--- config.mk ---
export PLATFORM = asap7
export DESIGN_NAME = multicycle_control_unit
export DESIGN_NICKNAME = d
export VERILOG_FILES = /design/src/rtl/multicycle_control_unit.sv
export SDC_FILE = /design/constraint.sdc
export NUM_CORES = 1
export LEC_CHECK = 0
export ABC_CLOCK_PERIOD_IN_PS = 730
export BUFFER_PORTS_ARGS = -buffer_cell BUFx3_ASAP7_75t_R
export CAP_MARGIN = 15
export CORE_ASPECT_RATIO = 0.9
export CORE_MARGIN = 1
export CORE_UTILIZATION = 40
export CORNER = TC
export DETAILED_ROUTE_END_ITERATION = 8
export MAX_ROUTING_LAYER = M5
export SYNTH_ARGS = -nofsm -noshare
export SYNTH_HDL_FRONTEND = slang
export SYNTH_SLANG_ARGS = --single-unit
--- constraint.sdc ---
# times in ps, capacitances in fF
create_clock -name clk -period 730 [get_ports clk]
set_input_delay 73 -clock clk [delete_from_list [all_inputs] [get_ports clk]]
set_output_delay 73 -clock clk [all_outputs]
set_load 10 [all_outputs]
--- src/rtl/multicycle_control_unit.sv ---
// Multi-cycle control FSM for the RV32I-subset Fibonacci core: sequences fetch/decode/exec/mem/wb,
// resolves branches from ALU flags, counts retirements and traps on illegal words or handshake timeouts.
//
// state  | meaning
// IDLE   | held in reset, moves to FETCH next cycle
// FETCH  | imem_req until imem_valid, IR loaded on the handshake
// DECODE | legality check of IR
// EXEC   | ALU operation; branches resolve and retire here
// MEM    | data access until dmem_ready; sw retires here
// WB     | register write and PC update, retire
// TRAP   | sticky error, only rst leaves
module multicycle_control_unit #(
   parameter int TIMEOUT  = 16,
   parameter int RETIRE_W = 32
) (
   input  logic                clk,
   input  logic                rst,
   input  logic [31:0]         instr,
   input  logic                imem_valid,
   input  logic                dmem_ready,
   input  logic                alu_zero,
   input  logic                alu_lt,
   input  logic                alu_ltu,
   output logic                imem_req,
   output logic                ir_load,
   output logic                dmem_req,
   output logic                dmem_we,
   output logic                regwrite,
   output logic                pc_write,
   output logic [1:0]          pc_src,
   output logic                alusrc_a,
   output logic                alusrc_b,
   output logic [3:0]          alucontrol,
   output logic [2:0]          immsel,
   output logic [1:0]          wbsel,
   output logic                trap,
   output logic                retired,
   output logic [RETIRE_W-1:0] retire_cnt
);

   localparam logic [2:0] S_IDLE   = 3'd0;
   localparam logic [2:0] S_FETCH  = 3'd1;
   localparam logic [2:0] S_DECODE = 3'd2;
   localparam logic [2:0] S_EXEC   = 3'd3;
   localparam logic [2:0] S_MEM    = 3'd4;
   localparam logic [2:0] S_WB     = 3'd5;
   localparam logic [2:0] S_TRAP   = 3'd6;

   localparam logic [6:0] OP_R      = 7'b0110011;
   localparam logic [6:0] OP_I      = 7'b0010011;
   localparam logic [6:0] OP_LOAD   = 7'b0000011;
   localparam logic [6:0] OP_STORE  = 7'b0100011;
   localparam logic [6:0] OP_BRANCH = 7'b1100011;
   localparam logic [6:0] OP_JAL    = 7'b1101111;
   localparam logic [6:0] OP_JALR   = 7'b1100111;
   localparam logic [6:0] OP_LUI    = 7'b0110111;

   localparam logic [3:0] ALU_ADD   = 4'b0000;
   localparam logic [3:0] ALU_SUB   = 4'b0001;
   localparam logic [3:0] ALU_AND   = 4'b0010;
   localparam logic [3:0] ALU_OR    = 4'b0011;
   localparam logic [3:0] ALU_XOR   = 4'b0100;
   localparam logic [3:0] ALU_SLT   = 4'b0101;
   localparam logic [3:0] ALU_SLTU  = 4'b0110;
   localparam logic [3:0] ALU_PASSB = 4'b0111;

   localparam logic [2:0] IMM_I = 3'b000;
   localparam logic [2:0] IMM_S = 3'b001;
   localparam logic [2:0] IMM_B = 3'b010;
   localparam logic [2:0] IMM_U = 3'b011;
   localparam logic [2:0] IMM_J = 3'b100;

   localparam int WAIT_W = (TIMEOUT < 2) ? 1 : $clog2(TIMEOUT);
   localparam logic [WAIT_W-1:0] WAIT_LIMIT = WAIT_W'((TIMEOUT > 0) ? TIMEOUT - 1 : 0);

   logic [2:0]        state;
   logic [2:0]        next_state;
   logic [31:0]       ir;
   logic [WAIT_W-1:0] wait_cnt;

   logic [6:0] opcode;
   logic [2:0] funct3;
   logic [6:0] funct7;
   logic       unused_ir;
   assign opcode    = ir[6:0];
   assign funct3    = ir[14:12];
   assign funct7    = ir[31:25];
   assign unused_ir = ^{ir[24:15], ir[11:7]};

   logic is_r, is_i, is_load, is_store, is_branch, is_jal, is_jalr, is_lui;
   logic legal, taken, timeout_hit;
   logic [3:0] alu_fn;

   always_comb begin
      is_r      = (opcode == OP_R);
      is_i      = (opcode == OP_I);
      is_load   = (opcode == OP_LOAD);
      is_store  = (opcode == OP_STORE);
      is_branch = (opcode == OP_BRANCH);
      is_jal    = (opcode == OP_JAL);
      is_jalr   = (opcode == OP_JALR);
      is_lui    = (opcode == OP_LUI);
      legal     = 1'b0;
      if (is_r)
         legal = ((funct7 == 7'b0000000) && (funct3 inside {3'b000, 3'b111, 3'b110, 3'b100, 3'b010, 3'b011}))
              || ((funct7 == 7'b0100000) && (funct3 == 3'b000));
      else if (is_i)
         legal = funct3 inside {3'b000, 3'b111, 3'b110, 3'b100, 3'b010};
      else if (is_load || is_store)
         legal = (funct3 == 3'b010);
      else if (is_branch)
         legal = funct3 inside {3'b000, 3'b001, 3'b100, 3'b101};
      else if (is_jalr)
         legal = (funct3 == 3'b000);
      else if (is_jal || is_lui)
         legal = 1'b1;
   end

   always_comb begin
      case (funct3)
         3'b111:  alu_fn = ALU_AND;
         3'b110:  alu_fn = ALU_OR;
         3'b100:  alu_fn = ALU_XOR;
         3'b010:  alu_fn = ALU_SLT;
         3'b011:  alu_fn = ALU_SLTU;
         default: alu_fn = ALU_ADD;
      endcase
   end

   // Unsigned compares never reach EXEC (rejected in DECODE) but share the flag mux.
   always_comb begin
      case (funct3)
         3'b000:  taken = alu_zero;
         3'b001:  taken = !alu_zero;
         3'b100:  taken = alu_lt;
         3'b101:  taken = !alu_lt;
         3'b110:  taken = alu_ltu;
         3'b111:  taken = !alu_ltu;
         default: taken = 1'b0;
      endcase
   end

   assign timeout_hit = (TIMEOUT != 0) && (wait_cnt == WAIT_LIMIT);

   always_comb begin
      next_state = state;
      case (state)
         S_IDLE:   next_state = S_FETCH;
         S_FETCH:
            if (imem_valid)       next_state = S_DECODE;
            else if (timeout_hit) next_state = S_TRAP;
         S_DECODE: next_state = legal ? S_EXEC : S_TRAP;
         S_EXEC:
            if (is_branch)                 next_state = S_FETCH;
            else if (is_load || is_store)  next_state = S_MEM;
            else                           next_state = S_WB;
         S_MEM:
            if (dmem_ready)       next_state = is_load ? S_WB : S_FETCH;
            else if (timeout_hit) next_state = S_TRAP;
         S_WB:     next_state = S_FETCH;
         S_TRAP:   next_state = S_TRAP;
         default:  next_state = S_IDLE;
      endcase
   end

   // Outputs are forced low while rst is high so aborted requests drop immediately.
   always_comb begin
      imem_req   = 1'b0;
      ir_load    = 1'b0;
      dmem_req   = 1'b0;
      dmem_we    = 1'b0;
      regwrite   = 1'b0;
      pc_write   = 1'b0;
      pc_src     = 2'b00;
      alusrc_a   = 1'b0;
      alusrc_b   = 1'b0;
      alucontrol = ALU_ADD;
      immsel     = IMM_I;
      wbsel      = 2'b00;
      trap       = 1'b0;
      retired    = 1'b0;
      if (!rst) begin
         // Operand selection is held through MEM/WB so the address and result stay stable.
         if (state == S_EXEC || state == S_MEM || state == S_WB) begin
            if (is_r) begin
               alucontrol = (funct3 == 3'b000 && funct7[5]) ? ALU_SUB : alu_fn;
            end else if (is_i) begin
               alucontrol = alu_fn;
               alusrc_b   = 1'b1;
            end else if (is_load || is_jalr) begin
               alusrc_b   = 1'b1;
            end else if (is_store) begin
               alusrc_b   = 1'b1;
               immsel     = IMM_S;
            end else if (is_branch) begin
               alucontrol = ALU_SUB;
               immsel     = IMM_B;
            end else if (is_jal) begin
               alusrc_a   = 1'b1;
               alusrc_b   = 1'b1;
               immsel     = IMM_J;
            end else if (is_lui) begin
               alucontrol = ALU_PASSB;
               alusrc_b   = 1'b1;
               immsel     = IMM_U;
            end
         end
         case (state)
            S_FETCH: begin
               imem_req = 1'b1;
               ir_load  = imem_valid;
            end
            S_EXEC:
               if (is_branch) begin
                  pc_write = 1'b1;
                  pc_src   = taken ? 2'b01 : 2'b00;
                  retired  = 1'b1;
               end
            S_MEM: begin
               dmem_req = 1'b1;
               dmem_we  = is_store;
               if (dmem_ready && is_store) begin
                  pc_write = 1'b1;
                  retired  = 1'b1;
               end
            end
            S_WB: begin
               regwrite = 1'b1;
               pc_write = 1'b1;
               retired  = 1'b1;
               wbsel    = is_load ? 2'b01 : ((is_jal || is_jalr) ? 2'b10 : 2'b00);
               pc_src   = is_jal ? 2'b01 : (is_jalr ? 2'b10 : 2'b00);
            end
            S_TRAP: begin
               alucontrol = ALU_ADD;
               trap       = 1'b1;
            end
            default: ;
         endcase
      end
   end

   always_ff @(posedge clk) begin
      if (rst) begin
         state      <= S_IDLE;
         ir         <= '0;
         wait_cnt   <= '0;
         retire_cnt <= '0;
      end else begin
         state <= next_state;
         if (ir_load)
            ir <= instr;
         if (next_state != state)
            wait_cnt <= '0;
         else if (state == S_FETCH || state == S_MEM)
            wait_cnt <= wait_cnt + 1'b1;
         if (retired)
            retire_cnt <= retire_cnt + RETIRE_W'(1);
      end
   end

endmodule

==> impl_metrics.yaml, run 1 <==
run_status:
  status: "completed"
placed_design:
  gp_congestion: 0.550
  place_ws_ps: 290
  dp_hpwl_um: 698
  placed_cell_area_um2: 54.4
  io_buffers: 75
route:
  drt-pass1-iter-count: 4
  wire_per_inst_um: 1.76
  wl_um: 922
  detail-route-antenna-nets: 0
  drc: 0
  via_per_inst: 6.69
  vias: 3500
  drtIter0Drc: 86
yosys:
  ys_seq_elements: 56
  synth_cells: 390
  ys.flop_type: "DFFHQNx1"
  netlist_area_um2: 47.6
  synth_area_per_cell_um2: 0.122
  synth-async-reset-ratio_pct: 0
  yosysSeqAreaShare_pct: 34.3
  synth_area_leader_cell: "DFFHQNx1"
  yosys.cell_count.top_type: "DFFHQNx1"
  yosysWarnings: 1
  ys_types: 38
  yosysTopAreaCellShare_pct: 34.3
  synth_fp_nets: 429
  synthTopCellsByCount: "56 x DFFHQNx1, 51 x INVx1, 31 x AND2x2"
  yosys-top-cells-area: "DFFHQNx1 34%, XNOR2x2 6.4%, OA211x2 5.9%"
worst_setup_path:
  start_kind: "flop"
  cp_max_fo: 11
  cp.required_ps: 657
  critPathKind: "flop to output port"
  setup.worst_path.end_class: "output port"
  cp.arrival_ps: 417
die:
  rows: 38
  die_area_um2: 167
  die-width_um: 13.5
  coreArea_um2: 117
  initial_core_util_pct: 40.5
  ioPinCount: 92
  die_y_um: 12.3
timing:
  clock.fmax_mhz: 2040
  finClkSkew_ps: 5.74
  layout_min_cycle_time_ps: 490
  rsz0062_at_grt: "no"
  setup_ws_ps: 240
  worst_pin_slew_ps: 165
  setup_viol: 0
  relSlewSlack_pct: 48.4
  drv_slew: 0
  worst_hold_slack_ps: 35.6
  hold_viol_final: 0
  timing.setup.tns_ps: 0
  period_share_pct: 67.2
cells_and_area:
  drive_gt1_share_pct: 40.3
  num_antenna_cells: 0
  final_nets: 485
  areaGrowthSynthToFinish_pct: 17.2
  final_cell_area_um2: 55.8
  utilization_pct: 47.5
clock_network:
  clock-sinks: 56
  cts_max_path_buffers: 2
  cts_setup_buffers: 0
  htree_levels: 2
  cts_resized: 0
  hold_buffers: 0
  cts_root_buf: "BUFx4"
  clkSlewWorstSetupHoldPaths_ps: 35
  insertion_delay_ps: 62
  cts-buffers-inserted: 5
  cts_tree: "done"
grt:
  grt_pass1_vias: 3295
  overflow: 0
  grt_pass1_wl_um: 1480
  grt_max_degree: 51
  track_usage_pct: 8.83
power_and_ir_drop:
  irDropWorstVdd_mv: 1.22
  cellLeakagePower_uw: 0.0568
  power_density_nw_per_um2: 3460
run:
  cap_violations: 0
min_path:
  hold_path.class: "input port to flop"
[critical path, cell delays in order, from the launching register on]
cell and delay (ps):
DFFHQNx1 91, INVx1 48, OR3x1 51, OR5x2 65, AO21x1 43, INVx1 22
BUFx3 34
[cell families after synthesis]
| group | share of synthesized area [%] |
|---|---|
| simple gates | 32.6 |
| xor+xnor | 8.19 |
| compound gates | 15.8 |
| other cells | 0.0920 |
| buf+inv | 9.01 |
| flops | 34.3 |
[metrics by stage]
| stage | std cells | total power [uW] |
|---|---|---|
| 2_1_floorplan | 390 | 132 |
| 3_3_place_gp | 515 | 136 |
| 3_5_place_dp | 515 | 136 |
| 4_1_cts | 523 | 194 |
| 5_1_grt | 523 | 199 |
| 6_report | 523 | 193 |
[worst paths after layout]
check                   start        endpoint  slack, ps  cells after the start
setup / recovery     state[0]         retired        240                      6
hold / removal      instr[29]          ir[29]         36                      2
setup reg to reg     state[0]  retire_cnt[14]        291                      7
hold reg to reg   wait_cnt[0]     wait_cnt[0]         70                      2
[layer usage]
| metal | routed length [um] | up-vias | track usage [%] |
|---|---|---|---|
| M7 | 0 | - | - |
| M6 | 0 | 0 | - |
| M1 | - | 1438 | - |
| M4 | 71 | 53 | 1.93 |
| M3 | 405 | 183 | 12.5 |
| M5 | 51 | 0 | 2.54 |
| M2 | 394 | 1826 | 16.2 |
[report_power, final]
part / internal [uW] / switching (uW) / leakage (uW) / total (uW)
clock: 28.2 / 32.3 / 0.00161 / 60.4
sequential: 95.3 / 6.01 / 0.0123 / 101
combinational: 14.9 / 16.0 / 0.0429 / 31.0
total: 138 / 54.3 / 0.0568 / 193
[cell type report]
cell class              count  area (um2)
flip-flops and latches     56        16.3
repair buffers             76        6.65
multi-input cells         255        26.9
fillers                   635        61.7
clock inverters             2       0.437
tie cells                   1      0.0437
clock buffers               6       0.948
inverters                  51        2.23
well taps                  76        2.22
[cell usage in the layout, fill, tap and decap left out, drive strengths merged]
master / n
AND2: 32
AND3: 21
AND4: 11
AND5: 1
AO21: 17
AO221: 1
AO33: 1
AOI21: 9
BUF: 82
CKINVDC: 1
DFFHQN: 56
INV: 52
NAND2: 29
NAND3: 1
NOR2: 13
NOR3: 1
OA21: 3
OA211: 24
OA22: 1
OA31: 1
OA33: 1
OAI21: 9
OR2: 4
OR3: 20
OR4: 19
OR5: 12
TIELO: 1
XNOR2: 22
XOR2: 2
[registers in the layout, summed over array words and instances (netlist names)]
signal,count
ir,17
state,3
wait_cnt,4
retire_cnt,32
Power figures use the tool's default switching activity.
==> inputs of run 2 (changes only) <==
Settings changed: ABC_CLOCK_PERIOD_IN_PS 730 to 410, PLACE_DENSITY from default to 0.66.
Clock period 730 ps to 410 ps, I/O delays scaled along.
==> impl_metrics.yaml, run 2 (same netlist as run 1, synthesis figures left out) <==
worst_setup_path:
  critPathMaxStageDelay_ps: 66
  critPathSlowestCell: "OR5x1"
  critPathKind: "flop to flop"
  path_cells: "OR4x2, OR4x2, OR5x1, OR5x1, OR3x2, OAI21x1, AND3x2"
  crit_buf_inv: 0
  cp_max_fo: 6
  start_kind: "flop"
  crit_family: "simple AND/OR/NAND/NOR gates"
  setup.worst_path.end_class: "flop"
  cp.arrival_ps: 444
  cp.required_ps: 459
timing:
  rsz0062_at_grt: "no"
  hold_viol_final: 0
  drv_slew: 0
  worst_pin_slew_ps: 120
  layout_min_cycle_time_ps: 395
  period_share_pct: 96.3
  setup_viol: 0
  clock.fmax_mhz: 2530
  relSlewSlack_pct: 62.4
  finClkSkew_ps: 4.14
  timing.setup.tns_ps: 0
cells_and_area:
  drive_gt1_share_pct: 42.9
  top_register: "retire_cnt"
  num_antenna_cells: 0
  n_fill_cell: 640
  final_cell_mix: "93 x BUFx3, 55 x DFFHQNx1, 51 x INVx1"
  areaGrowthSynthToFinish_pct: 19.9
  final_nets: 502
  final_common_cell: "BUFx3"
  reg_top3: "retire_cnt x32, ir x17, wait_cnt x4"
  largest_reg_flops: 32
  final_cells: 540
die:
  coreArea_um2: 117
  rows: 38
  ioPinCount: 92
  die-width_um: 13.5
  die_y_um: 12.3
  initial_core_util_pct: 40.5
  die_area_um2: 167
route:
  drc: 0
  route.m3.wl_um: 425
  via_per_inst: 6.69
  wire_per_inst_um: 1.77
  wl_m4_um: 53
  vias: 3612
  detail-route-antenna-nets: 0
  drt-pass1-iter-count: 3
  wl_um: 956
  m2Wirelength_um: 422
  drtIter0Drc: 68
clock_network:
  cts-buffers-inserted: 5
  insertion_delay_ps: 61
  hold_buffers: 0
  htree_levels: 2
  clock-sinks: 56
  cts_max_path_buffers: 2
  cts_tree: "done"
  clkSlewWorstSetupHoldPaths_ps: 30
  cts_root_buf: "BUFx4"
grt:
  overflow: 0
  grt_pass1_vias: 3514
  track_usage_pct: 9.26
  grt_pass1_wl_um: 1530
  grt_max_degree: 50
power_and_ir_drop:
  clock_power_share_pct: 30.4
  swShare_pct: 26.6
  power_density_nw_per_um2: 6060
  p_seq_share_pct: 50.9
  p_int_uw: 254
  pwr-share-comb_pct: 18.8
  irDropWorstVdd_mv: 2.37
  p_sw_uw: 92.1
  cellLeakagePower_uw: 0.0596
min_path:
  hold_path.class: "input port to flop"
placed_design:
  gp_congestion: 0.594
  io_buffers: 75
  dpl.cell_count: 530
  dp_hpwl_um: 713
run_status:
  status: "completed"
run:
  cap_violations: 0
## run 2: timing repair
action                                  CTS  global route
endpoints found under the setup margin    1             2
setup buffers                             0             2
gates resized for setup                   1             1
## run 2: stage by stage
stage	instance area [um2]	hold slack (ps)	worst slack, ps	power [uW]	util, %
5_1_grt	57.0	1.22	3.73	357	48.5
6_report	57.0	5.58	15.2	346	48.5
3_5_place_dp	55.7	71.1	17.8	247	47.4
3_3_place_gp	55.7	70.1	18.9	247	47.4
4_1_cts	56.8	3.32	1.32	348	48.4
2_1_floorplan	47.6	60.4	13.7	235	-
## run 2: area by class of cell
class	count	area (um2)	share of cell area, %
multi-input cells	255	26.9	47.2
flip-flops and latches	56	16.3	28.7
repair buffers	93	8.14	14.3
inverters	51	2.23	3.91
well taps	76	2.22	3.89
clock buffers	8	1.14	1.99
tie cells	1	0.0437	0.0767
## run 2: worst reg2reg max path: cells and delay by family (launching register included)
family	cells	stage delay [ps]
simple gates	6	307
flops	1	61
compound gates	1	16
## run 2: routing by layer
layer  global-route usage [%]  share of wire (%)  up-vias
M7                          -                  0        -
M6                          -                  0        0
M5                       3.15                5.6        0
M4                       1.88                5.5       54
M3                       13.2                 44      142
M2                       16.6                 44     1944
M1                          -                  -     1472
## run 2: final timing paths
kind              slack (ps)        endpoint            from  cells after the start
hold reg to reg           70     wait_cnt[2]     wait_cnt[2]                      2
setup reg to reg          15  retire_cnt[31]  retire_cnt[14]                      7
hold / removal             6          ir[13]       instr[13]                      2
setup / recovery          15  retire_cnt[31]  retire_cnt[14]                      7
## run 2: power groups by stage
stage,sequential [uW],clock [uW],combinational (uW)
6_report,176,105,64.9
5_1_grt,176,112,68.0
4_1_cts,176,108,64.0
3_5_place_dp,183,0,63.8
3_3_place_gp,183,0,63.5
2_1_floorplan,181,0,53.8
==> inputs of run 3 (changes only) <==
Settings changed: GPL_TIMING_DRIVEN from default to 0, RECOVER_POWER from default to 100.
==> impl_metrics.yaml, run 3 (same netlist as run 1, synthesis figures left out) <==
cells_and_area:
  top_register: "retire_cnt"
  final_nets: 523
  drive_gt1_share_pct: 46.4
  reg_top3: "retire_cnt x32, ir x17, wait_cnt x4"
  final_cell_mix: "66 x BUFx2, 55 x DFFHQNx1, 46 x INVx1"
  num_antenna_cells: 0
  final_common_cell: "BUFx2"
  areaGrowthSynthToFinish_pct: 22.1
  largest_reg_flops: 32
die:
  die_area_um2: 167
  die-width_um: 13.5
  die_y_um: 12.3
  coreArea_um2: 117
  rows: 38
  ioPinCount: 92
  initial_core_util_pct: 40.5
route:
  detail-route-antenna-nets: 0
  wl_m4_um: 72
  drc: 0
  wl_um: 1020
  wire_per_inst_um: 1.82
  drtIter0Drc: 30
  m2Wirelength_um: 440
  via_per_inst: 6.60
  route.m3.wl_um: 465
  drt-pass1-iter-count: 3
  vias: 3700
grt:
  overflow: 0
  grt_pass1_vias: 3542
  track_usage_pct: 9.88
  grt_max_degree: 20
  grt_pass1_wl_um: 1610
timing:
  relSlewSlack_pct: 73.4
  hold_viol_final: 0
  clock.fmax_mhz: 2490
  setup_ws_ps: 8.56
  rsz0062_at_grt: "yes"
  worst_pin_slew_ps: 85.0
  finClkSkew_ps: 4.95
  setup_viol: 0
  period_share_pct: 97.9
  timing.setup.tns_ps: 0
  layout_min_cycle_time_ps: 401
  drv_slew: 0
clock_network:
  clkSlewWorstSetupHoldPaths_ps: 33
  htree_levels: 2
  cts-buffers-inserted: 5
  cts_root_buf: "BUFx4"
  cts_max_path_buffers: 2
  insertion_delay_ps: 63
  cts_tree: "done"
  clock-sinks: 56
power_and_ir_drop:
  irDropWorstVdd_mv: 1.64
  power_density_nw_per_um2: 5830
  cellLeakagePower_uw: 0.0596
placed_design:
  io_buffers: 74
  dp_hpwl_um: 785
  place_ws_ps: -0.755
  gp_congestion: 0.588
worst_setup_path:
  critPathKind: "flop to flop"
  start_kind: "flop"
  cpMostUsedCell: "OR5x1"
  critPathMaxStageDelay_ps: 66
  setup.worst_path.end_class: "flop"
  cp.arrival_ps: 453
  cp_max_fo: 6
  critPathSlowestCell: "OR5x1"
  path_cells: "OR4x2, OR4x2, OR5x1, OR5x1, OR5x1, XNOR2x1, AND2x4"
  cp.required_ps: 461
run_status:
  status: "completed"
min_path:
  hold_path.class: "input port to flop"
run:
  cap_violations: 0
==> run 3: cell count changes in the layout (fill, tap and decap cells not counted), moves of 2 or more <==
cell,before,now
BUFx2,1,66
INVx1,51,46
AO21x2,2,0
BUFx6f,0,5
AO21x1,15,17
INVx2,0,5
BUFx3,93,43
==> run 3: worst max-delay path: cells and delay by family (launching register included) <==
kind / cells / cell delay, ps
simple gates: 6 / 307
flops: 1 / 66
xor+xnor: 1 / 16
==> run 3: cell type report <==
type | instances | area [um2]
Tie cell | 1 | 0.0437
Buffer | 25 | 2.07
Tap cell | 76 | 2.22
Timing Repair Buffer | 89 | 7.23
Sequential cell | 56 | 16.3
Clock inverter | 2 | 0.219
Inverter | 51 | 2.30
Fill cell | 670 | 59.4
Clock buffer | 6 | 0.714
Multi-Input combinational cell | 255 | 26.9
==> run 3: stage by stage <==
step | instance area, um2 | power (uW) | hold slack (ps) | std cells | utilization (%)
global placement | 56.2 | 247 | 70.2 | 540 | 47.9
floorplan | 47.6 | 235 | 60.4 | 390 | -
finish | 58.1 | 339 | 4.01 | 561 | 49.4
CTS | 57.4 | 336 | 2.01 | 549 | 48.9
global route | 58.1 | 349 | 0.0811 | 561 | 49.4
detailed placement | 56.2 | 248 | 70.7 | 540 | 47.9
==> run 3: layer usage <==
| metal | vias up | track usage (%) | share of wire (%) |
|---|---|---|---|
| M7 | - | - | 0 |
| M6 | 0 | - | 0 |
| M5 | 0 | 2.51 | 4.4 |
| M4 | 52 | 2.46 | 7.0 |
| M3 | 207 | 14.3 | 45 |
| M2 | 1926 | 17.8 | 43 |
| M1 | 1515 | - | - |
==> run 3: path summary, 6_finish.rpt <==
check | start | end | slack (ps) | cells after the start
min | instr[14] | ir[14] | 4 | 2
max | retire_cnt[13] | retire_cnt[29] | 9 | 7
min reg2reg | wait_cnt[0] | wait_cnt[0] | 70 | 2
max reg2reg | retire_cnt[13] | retire_cnt[29] | 9 | 7
==> run 3: repair_timing <==
item | in CTS | in global routing
setup buffers | 2 | 12
pin swaps | 2 | 1
resized for setup | 9 | 8
cloned | 0 | 0
endpoints found under the hold margin | 0 | 1
hold buffers | 0 | 1
setup endpoints to repair | 6 | 5
==> run 3: power by group <==
group | switching [uW] | total [uW] | internal, uW
combinational | 37.7 | 72.1 | 34.3
clock | 56.1 | 92.0 | 35.9
sequential | 4.89 | 175 | 170
total | 98.7 | 339 | 240
